## src/rtl/UART_pkg.sv

```systemverilog
// UART slave register map: local word addresses and the STATUS layout.
// Word address is taken from byte address bits [3:2].
package UART_pkg;

    localparam logic [1:0] UART_CTRL_ADDR     = 2'd0;
    localparam logic [1:0] UART_STATUS_ADDR   = 2'd1;
    localparam logic [1:0] UART_DIVISION_ADDR = 2'd2;
    localparam logic [1:0] UART_DATA_ADDR     = 2'd3;

    typedef struct packed {
        logic [29:0] reserved;
        logic        rx_event_flag;
        logic        tx_event_flag;
    } status_reg_t;

endpackage

```

## src/rtl/uart_tx_scheduler_pkg.sv

```systemverilog
// Scheduler state encoding and UART bus address helpers.
// Shared by uart_tx_scheduler and its testbench.
package UART_sched_pkg;

    import UART_pkg::*;

    typedef enum logic [2:0] {
        OFF,
        DIV,
        IDLE,
        DATA,
        POLL,
        CLEAR
    } sched_state_t;

    function automatic logic [31:0] uart_addr(
        input logic [31:0] base,
        input logic [1:0]  word
    );
        return base + {28'd0, word, 2'b00};
    endfunction

    // Write-1-to-clear value: only tx_event_flag, never rx_event_flag.
    function automatic logic [31:0] tx_clear_mask();
        status_reg_t s;
        s = '0;
        s.tx_event_flag = 1'b1;
        return s;
    endfunction

endpackage

```

## src/rtl/uart_tx_scheduler_if.sv

```systemverilog
// System bus link between the scheduler (master) and the UART (slave).
// m_valid/m_address/m_wdata/m_wstrobe out, m_ready/m_rdata back.
interface uart_tx_scheduler_if;

    logic        m_valid;
    logic        m_ready;
    logic [31:0] m_address;
    logic [31:0] m_wdata;
    logic [3:0]  m_wstrobe;
    logic [31:0] m_rdata;

    modport master (
        output m_valid,
        output m_address,
        output m_wdata,
        output m_wstrobe,
        input  m_ready,
        input  m_rdata
    );

    modport slave (
        input  m_valid,
        input  m_address,
        input  m_wdata,
        input  m_wstrobe,
        output m_ready,
        output m_rdata
    );

endinterface

```

## src/rtl/uart_tx_scheduler_rr_arbiter.sv

```systemverilog
// Combinational round-robin pick: first set req at or after ptr.
// Ports: req, ptr in; grant (onehot), grant_idx, grant_valid out.
module rr_arbiter #(
    parameter int N = 4
) (
    input  logic [N-1:0]         req,
    input  logic [$clog2(N)-1:0] ptr,
    output logic [N-1:0]         grant,
    output logic [$clog2(N)-1:0] grant_idx,
    output logic                 grant_valid
);

    localparam int W = $clog2(N);

    always_comb begin
        int j;
        j           = 0;
        grant       = '0;
        grant_idx   = '0;
        grant_valid = 1'b0;
        for (int i = 0; i < N; i++) begin
            j = int'(ptr) + i;
            if (j >= N) begin
                j = j - N;
            end
            if (!grant_valid && req[j[W-1:0]]) begin
                grant_valid = 1'b1;
                grant_idx   = j[W-1:0];
            end
        end
        if (grant_valid) begin
            grant[grant_idx] = 1'b1;
        end
    end

endmodule

```

## src/rtl/uart_tx_scheduler.sv

```systemverilog
// Shares one UART transmitter between N_REQ byte producers (round-robin).
// Ports: clk, reset (async, active-low), division/start config,
//   req_valid/req_data/req_ready per requester, bus (master modport),
//   busy, grant_id, timeout_err.
// Optional poll watchdog: define UART_SEQ_TIMEOUT_EN.
module uart_tx_scheduler
    import UART_pkg::*;
    import UART_sched_pkg::*;
#(
    parameter int          N_REQ          = 4,
    parameter logic [31:0] UART_BASE      = 32'h0,
    parameter int unsigned TIMEOUT_CYCLES = 1 << 20
) (
    input  logic                     clk,
    input  logic                     reset,
    input  logic [31:0]              division,
    input  logic                     start,
    input  logic [N_REQ-1:0]         req_valid,
    input  logic [N_REQ*8-1:0]       req_data,
    output logic [N_REQ-1:0]         req_ready,
    uart_tx_scheduler_if.master      bus,
    output logic                     busy,
    output logic [$clog2(N_REQ)-1:0] grant_id,
    output logic                     timeout_err
);

    localparam int IW = $clog2(N_REQ);

    sched_state_t state_q, state_d;

    logic [31:0]   div_q;
    logic [7:0]    byte_q;
    logic [IW-1:0] ptr_q;
    logic [IW-1:0] grant_q;

    logic [N_REQ-1:0] arb_grant;
    logic [IW-1:0]    arb_idx;
    logic             arb_valid;
    logic [7:0]       arb_byte;
    logic [IW-1:0]    ptr_next;

    logic        m_valid;
    logic [31:0] m_address;
    logic [31:0] m_wdata;
    logic [3:0]  m_wstrobe;

    logic        done;
    logic        take;
    logic        poll_expired;
    status_reg_t status;
    logic        unused_status;

    rr_arbiter #(
        .N (N_REQ)
    ) u_arb (
        .req         (req_valid),
        .ptr         (ptr_q),
        .grant       (arb_grant),
        .grant_idx   (arb_idx),
        .grant_valid (arb_valid)
    );

    assign arb_byte = req_data[{arb_idx, 3'b000} +: 8];
    assign ptr_next = (arb_idx == IW'(N_REQ - 1)) ? '0 : arb_idx + IW'(1);

    assign done          = m_valid & bus.m_ready;
    assign status        = status_reg_t'(bus.m_rdata);
    assign unused_status = ^{status.reserved, status.rx_event_flag};

    assign bus.m_valid   = m_valid;
    assign bus.m_address = m_address;
    assign bus.m_wdata   = m_wdata;
    assign bus.m_wstrobe = m_wstrobe;

    assign busy     = (state_q != OFF) && (state_q != IDLE);
    assign grant_id = grant_q;

`ifdef UART_SEQ_TIMEOUT_EN
    logic [31:0] poll_cnt_q;
    logic        tmo_q;
    logic        err_q;
    logic        poll_hit;

    assign poll_hit     = (state_q == POLL) &&
                          (poll_cnt_q == 32'(TIMEOUT_CYCLES - 1));
    assign poll_expired = tmo_q | poll_hit;
    assign timeout_err  = err_q;

    // Counter idles at zero outside POLL, so each POLL visit starts fresh.
    // Once expired, the read in flight still has to complete.
    always_ff @(posedge clk or negedge reset) begin
        if (!reset) begin
            poll_cnt_q <= '0;
            tmo_q      <= 1'b0;
            err_q      <= 1'b0;
        end else if (state_q != POLL) begin
            poll_cnt_q <= '0;
            tmo_q      <= 1'b0;
        end else begin
            poll_cnt_q <= poll_cnt_q + 32'd1;
            if (poll_hit) begin
                tmo_q <= 1'b1;
                err_q <= 1'b1;
            end
        end
    end
`else
    logic [31:0] unused_tmo;

    assign unused_tmo   = 32'(TIMEOUT_CYCLES);
    assign poll_expired = 1'b0;
    assign timeout_err  = 1'b0;
`endif

    always_comb begin
        state_d   = state_q;
        m_valid   = 1'b0;
        m_address = '0;
        m_wdata   = '0;
        m_wstrobe = 4'h0;
        req_ready = '0;
        take      = 1'b0;
        unique case (state_q)
            OFF: begin
                if (start) begin
                    state_d = DIV;
                end
            end
            DIV: begin
                m_valid   = 1'b1;
                m_address = uart_addr(UART_BASE, UART_DIVISION_ADDR);
                m_wdata   = div_q;
                m_wstrobe = 4'hF;
                if (done) begin
                    state_d = IDLE;
                end
            end
            IDLE: begin
                if (start) begin
                    state_d = DIV;
                end else if (arb_valid) begin
                    take      = 1'b1;
                    req_ready = arb_grant;
                    state_d   = DATA;
                end
            end
            DATA: begin
                m_valid   = 1'b1;
                m_address = uart_addr(UART_BASE, UART_DATA_ADDR);
                m_wdata   = {24'd0, byte_q};
                m_wstrobe = 4'h1;
                if (done) begin
                    state_d = POLL;
                end
            end
            POLL: begin
                m_valid   = 1'b1;
                m_address = uart_addr(UART_BASE, UART_STATUS_ADDR);
                if (done) begin
                    if (poll_expired) begin
                        state_d = IDLE;
                    end else if (status.tx_event_flag) begin
                        state_d = CLEAR;
                    end
                end
            end
            CLEAR: begin
                m_valid   = 1'b1;
                m_address = uart_addr(UART_BASE, UART_STATUS_ADDR);
                m_wdata   = tx_clear_mask();
                m_wstrobe = 4'hF;
                if (done) begin
                    state_d = IDLE;
                end
            end
            default: begin
                state_d = OFF;
            end
        endcase
    end

    always_ff @(posedge clk or negedge reset) begin
        if (!reset) begin
            state_q <= OFF;
            div_q   <= '0;
            byte_q  <= '0;
            ptr_q   <= '0;
            grant_q <= '0;
        end else begin
            state_q <= state_d;
            if (start && (state_q == OFF || state_q == IDLE)) begin
                div_q <= division;
            end
            if (take) begin
                byte_q  <= arb_byte;
                grant_q <= arb_idx;
                ptr_q   <= ptr_next;
            end
        end
    end

endmodule
```

## src/flat_wrapper.sv

```systemverilog
// flat-port wrapper written by rule: the top's interface ports become plain ports
module uart_tx_scheduler_flat import UART_pkg::*; import UART_sched_pkg::*;
#(
    parameter int          N_REQ          = 4,
    parameter logic [31:0] UART_BASE      = 32'h0,
    parameter int unsigned TIMEOUT_CYCLES = 1 << 20
)
  (clk, reset, division, start, req_valid, req_data, req_ready, busy, grant_id, timeout_err, bus_m_valid, bus_m_address, bus_m_wdata, bus_m_wstrobe, bus_m_ready, bus_m_rdata);
  uart_tx_scheduler_if bus_i ();
  input  logic clk;
  input  logic reset;
  input  logic [31:0] division;
  input  logic start;
  input  logic [N_REQ-1:0] req_valid;
  input  logic [N_REQ*8-1:0] req_data;
  output logic [N_REQ-1:0] req_ready;
  output logic busy;
  output logic [$clog2(N_REQ)-1:0] grant_id;
  output logic timeout_err;
  output wire logic [$bits(bus_i.m_valid)-1:0] bus_m_valid;
  output wire logic [$bits(bus_i.m_address)-1:0] bus_m_address;
  output wire logic [$bits(bus_i.m_wdata)-1:0] bus_m_wdata;
  output wire logic [$bits(bus_i.m_wstrobe)-1:0] bus_m_wstrobe;
  input wire logic [$bits(bus_i.m_ready)-1:0] bus_m_ready;
  input wire logic [$bits(bus_i.m_rdata)-1:0] bus_m_rdata;
  assign bus_m_valid = bus_i.m_valid;
  assign bus_m_address = bus_i.m_address;
  assign bus_m_wdata = bus_i.m_wdata;
  assign bus_m_wstrobe = bus_i.m_wstrobe;
  assign bus_i.m_ready = bus_m_ready;
  assign bus_i.m_rdata = bus_m_rdata;
  uart_tx_scheduler #(.N_REQ(N_REQ), .UART_BASE(UART_BASE), .TIMEOUT_CYCLES(TIMEOUT_CYCLES)) u_core (.clk(clk), .reset(reset), .division(division), .start(start), .req_valid(req_valid), .req_data(req_data), .req_ready(req_ready), .bus(bus_i), .busy(busy), .grant_id(grant_id), .timeout_err(timeout_err));
endmodule
```

## config.mk

```make
export PLATFORM = asap7
export DESIGN_NAME = uart_tx_scheduler_flat
export DESIGN_NICKNAME = d
export VERILOG_FILES = /design/src/rtl/UART_pkg.sv /design/src/rtl/uart_tx_scheduler_pkg.sv /design/src/rtl/uart_tx_scheduler_if.sv /design/src/rtl/uart_tx_scheduler_rr_arbiter.sv /design/src/rtl/uart_tx_scheduler.sv /design/src/flat_wrapper.sv
export SDC_FILE = /design/constraint.sdc
export NUM_CORES = 1
export LEC_CHECK = 0
export BUFFER_PORTS_ARGS = -buffer_cell BUFx2_ASAP7_75t_R
export CAP_MARGIN = 25
export CELL_PAD_IN_SITES_DETAIL_PLACEMENT = 1
export CELL_PAD_IN_SITES_GLOBAL_PLACEMENT = 1
export CORE_ASPECT_RATIO = 2
export CORE_MARGIN = 0.75
export CORE_UTILIZATION = 35
export CORNER = TC
export CTS_BUF_LIST = BUFx4_ASAP7_75t_R BUFx8_ASAP7_75t_R
export CTS_CLUSTER_SIZE = 20
export DETAILED_ROUTE_END_ITERATION = 10
export PLACE_DENSITY_LB_ADDON = 0.1
export SYNTH_ARGS = -nofsm -noshare
export SYNTH_HDL_FRONTEND = slang
export SYNTH_SLANG_ARGS = --single-unit
```

## constraint.sdc

```tcl
# times in ps, capacitances in fF
create_clock -name clk -period 380 [get_ports clk]
set_input_delay 57 -clock clk [delete_from_list [all_inputs] [get_ports clk]]
set_output_delay 57 -clock clk [all_outputs]
set_load 0.5 [all_outputs]
```

* Word-level counts from Yosys, hierarchy flattened
Index checks and enable logic that the tools add are counted.
Storage, ports and cells: flip-flop bits (word level) 47, input port bits 104, output and inout port bits 77, logic and storage cells 95
Cells by class: $add $sub $neg 8, magnitude comparators 10, equal/unequal tests 13, shifts and indexed selects 1, multiplexer cells 41, bitwise logic cells 1, reductions and logical operators 16
Operators with widths (count):
- $pmux 32 s3 | 1
- $shiftx 32x6->8 | 1
- $mux 3 | 7
- $mux 2 | 9
- $lt 2x3->1 const B | 5
- $pmux 3 s5 | 1
- $mux 1 | 13
- $mux 4 | 3
- $pmux 4 s3 | 1
- $ge 3x3->1 const B | 3
- $bmux 1 s2 | 4
- $pmux 4 s2 | 1
- $sub 2x1->2 const B | 4
- $add 2x2->3 const B | 2
- $eq 3x2->1 const B | 2
- $eq 3x3->1 const B | 2
- $logic_and 1x1->1 | 6
- $ne 2x1->1 const B | 3
- $ne 3x2->1 const B | 2
- $reduce_and 6->1 | 1
- $ne 2x2->1 const B | 2
- $reduce_or 2->1 | 2
- $reduce_or 4->1 | 1
- $add 2x1->3 const B | 1
- other kinds (11) | 13

* Longest topological paths before layout
word-level depth 21, gate-level depth with buffers 8

* By module
A second synthesis with hierarchy kept.
Second synthesis, totals: cell total of the unflattened synthesis 357, area total of the unflattened synthesis 45.402 um2
Modules (own cells, without submodules):
- uart_tx_scheduler | times used 1, cells an instance 324, area an instance 42.311 um2
- rr_arbiter | times used 1, cells an instance 33, area an instance 3.091 um2

* Worst setup path before layout
No wires, ideal clock.
path kind reg2out, start reg u_core.ptr_q[1], end out req_ready[0], arrival 229.6 ps, data required time 323.0 ps, path slack 93.4 ps, cell stages (with the launch flop) 7, buffers on the path 2, path through DFFASRHQNx1 AND2x2 OA21x2 AO221x2 BUFx3 BUFx3 AND2x2
Between the ends: cells in the longest elaborated chain, start to end 21, elaborated cells on any way between the ends 45, those cells by class add/sub (7); order compare (6); mux (25); reduce/logical (7)
Ends and longest elaborated chain:
- start, declared | RTL line uart_tx_scheduler.sv:33 | logic [IW-1:0] ptr_q;
- start signal, assigned | RTL line uart_tx_scheduler.sv:197 | ptr_q <= ptr_next;
- branches (longest 18 deep; another with $add 2x1->3)
- $mux 4 * | RTL line uart_tx_scheduler.sv:141 | end else if (arb_valid) begin
- $mux 4 * | RTL line uart_tx_scheduler.sv:139 | if (start) begin
- $mux 4 * | RTL line uart_tx_scheduler.sv:123 | unique case (state_q)
- end, declared | RTL line flat_wrapper.sv:16 | output logic [N_REQ-1:0] req_ready;
Every way passes the cells marked *. The select of a mux whose other input is x is not followed.

* Worst setup path in the final report
start reg u_core.ptr_q[1], end out req_ready[1]
The elaborated chain is that of the path after synthesis.

==> metrics.csv <==
stage,metric,value,unit
routing,count of unresolved DRC violations after routing,0,
sta,worst max-slew margin expressed relative to the limit,0.347,
sta,transition time of the tightest slew-check pin,209,ps
sta,worst hold slack,12.7,ps
synthesis,post-synth top area cell,DFFASRHQNx1,
sta,final setup margin,15.6,ps
floorplanning,starting density of the core,0.355,
clock_network,CTS tree,built,
floorplanning,number of top-level pins,181,
power,total leakage power,37.2,nW
sta,total negative slack for setup checks,0,ps
critical_path,required arrival time at the worst endpoint,323,ps
sta,minimum clock period after layout,364,ps
global_route,total congestion overflow after global routing,0,
floorplanning,Chip Width,9.26,um
routing,routed wire length per instance,1.56,um
critical_path,Crit. End Element,output port,
sta,setup repair after global routing missed its margin,false,
synthesis,"Warnings, synthesis",1,
power,maximum resistive drop on vdd,3310,uV
clock_network,CTS H-tree lvls,2,
placement,placed instance area,54.2,um2
routing,Starting DRT DRC Count,54,
clock_network,Clock Sinks,47,
routing,number of nets with antenna violations after detailed routing,0,
clock_network,count of hold-fix buffers inserted at cts,0,
cells_and_area,share of the core filled with cells,0.468,
synthesis,gate count after technology mapping,325,
power,Power Total,834,uW
placement,post-detail-place hpwl,758,um
sta,ratio of final minimum period to clock period,0.959,
synthesis,commonest cells in the netlist,"58 x NOR2x1, 47 x BUFx2, 47 x DFFASRHQNx1",
critical_path,arrival time worst endpoint,307,ps
placement,IO buf count,118,
global_route,overall track demand over capacity in global routing,0.0735,
synthesis,Synth area leaders,"DFFASRHQNx1 42%, NOR2x1 12%, AO21x1 9.3%",
clock_network,maximum root-to-sink buffer count,2,
cells_and_area,"non-filler cells, final",604,
global_route,global-route wire length before repair,1490,um
clock_network,CTS root buffer,BUFx4,
placement,Setup WS pre-CTS,55.6,ps
synthesis,"FF+latch count, synth",47,
cells_and_area,Layout Area Growth over Synthesis,31.9,%
critical_path,startpoint class of the critical path,flop,
cells_and_area,fraction of layout cells with a size suffix above 1,0.433,
sta,maximum clock rate,2740,MHz
floorplanning,area of the core,119,um2
critical_path,worst-path maximum fanout,17,
placement,placer congestion estimate,0.547,
job,max-cap violations,0,
clock_network,clock input transition at the sequential cells of the worst setup and hold paths,29,ps
synthesis,asr flop ratio synth,1.00,
synthesis,synthesized area,42.2,um2
sta,Max Transition Viols Final,0,
floorplanning,area of the die,158,um2
clock_network,number of buffers created by CTS,5,
routing,Pre-antenna DRT Iters,3,
power,pwr/cell area,15000,mW/mm2
sta,final setup violation count,0,
sta,hold violation total from the final report,0,
floorplanning,vertical die dimension,17.0,um
critical_path,CP Launch Point,u_core.ptr_q[1],
min_path,Worst Hold Class,in2reg,
cells_and_area,Fillers,893,
synthesis,dominant register cell in the synthesized netlist,DFFASRHQNx1,
synthesis,top-area cell type share of the netlist area,0.422,
synthesis,most frequent cell after synthesis,NOR2x1,
cells_and_area,fin area,55.7,um2
sta,Final Skew,2.79,ps
synthesis,proportion of synthesized chip area in sequential cells,0.422,
run_status,outcome,"finished, final reports clean",
routing,ratio of routed vias to standard cells,5.32,
routing,total number of vias,3211,
min_path,critical hold path startpoint,division[1],
cells_and_area,Inserted Diodes,0,
global_route,maximum number of pins on one net before global-route repair,65,
routing,sum of routed wire length over all layers,941,um
critical_path,launch instance of the worst register-to-register path,u_core.ptr_q[1],
floorplanning,floorplan row count,57,
placement,number of cells in the design after placement,588,
cells_and_area,nets,593,
global_route,vias in the first global route,3388,
clock_network,"Clk Latency, worst-skew pair",57,ps
synthesis,average cell area after synthesis,0.130,um2
critical_path,Crit Path Category,reg2out,
synthesis,distinct cell type count after synthesis,28,
-- cell usage in the layout (no fill, tap or decap), types with 2 or more instances in the layout --
cell type	instances
OA22x2	2
AO21x1	45
TIEHIx1	47
BUFx2	118
OA21x2	15
INVx1	22
TIELOx1	31
BUFx3	12
BUFx6f	2
BUFx4	5
AO221x2	7
OR2x2	2
AOI21x1	3
INVx2	3
OAI21x1	2
DFFASRHQNx1	47
OA211x2	9
OR3x1	3
AO221x1	2
AND3x1	3
NAND2x1	12
AND2x2	32
NOR2x1	58
-- metal layers --
metal,wire length (um),GRT usage
M7,0,0
M6,0,0
M5,83,0.0449
M4,81,0.0311
M3,485,0.162
M2,291,0.121
-- path summary, 6_finish.rpt --
check / end / slack (ps) / cells past startpoint
worst max-delay path: req_ready[1] / 16 / 6
worst min-delay path: u_core.div_q[1] / 13 / 2
worst max register to register: u_core.byte_q[3] / 77 / 7
worst min register to register: u_core.grant_id[0] / 56 / 1
max in group asynchronous: u_core.div_q[3] / 304 / 1
min in group asynchronous: u_core.div_q[10] / 34 / 1
-- area by class of cell --
class                      count  area (um2)  share of cell area
clock buffer                   5       0.510             0.00917
inverter                      22       0.962              0.0173
multi-input combinational    202        19.4               0.348
tie                           78        3.41              0.0613
sequential                    47        17.8               0.320
timing repair buffer         133        10.1               0.181
clock inverter                 3       0.175             0.00314
tap                          114        3.32              0.0597
-- cells by family after synthesis --
logic type,Yosys count,synth area share
compound gates,87,0.216
xor+xnor,1,0.00380
buf+inv,74,0.116
flops,47,0.422
other cells,2,0.00207
simple gates,114,0.240
-- worst max-delay path: stages, from the launching register on --
cell         delay (ps)
DFFASRHQNx1          78
AND2x2               33
AO21x2               28
AOI221x1             27
BUFx5                40
AND2x2               23
BUFx2                17
-- flip-flops by register name (all words and copies together), names as in the netlist --
signal,cells
u_core.div_q,32
u_core.byte_q,8
u_core.ptr_q,2
u_core.state_q,3
u_core.grant_id,2
-- power breakdown --
part	switching (mW)	leakage, nW	internal, mW
clock network	0.0476	0.750	0.0260
registers	0.0562	8.02	0.243
logic	0.215	28.4	0.245
-- repair_timing --
action,CTS,global route
gates resized for setup,0,1
setup buffers,2,6
cloned,0,0
endpoints found under the setup margin,7,2
(Power assumes the default switching activity.)
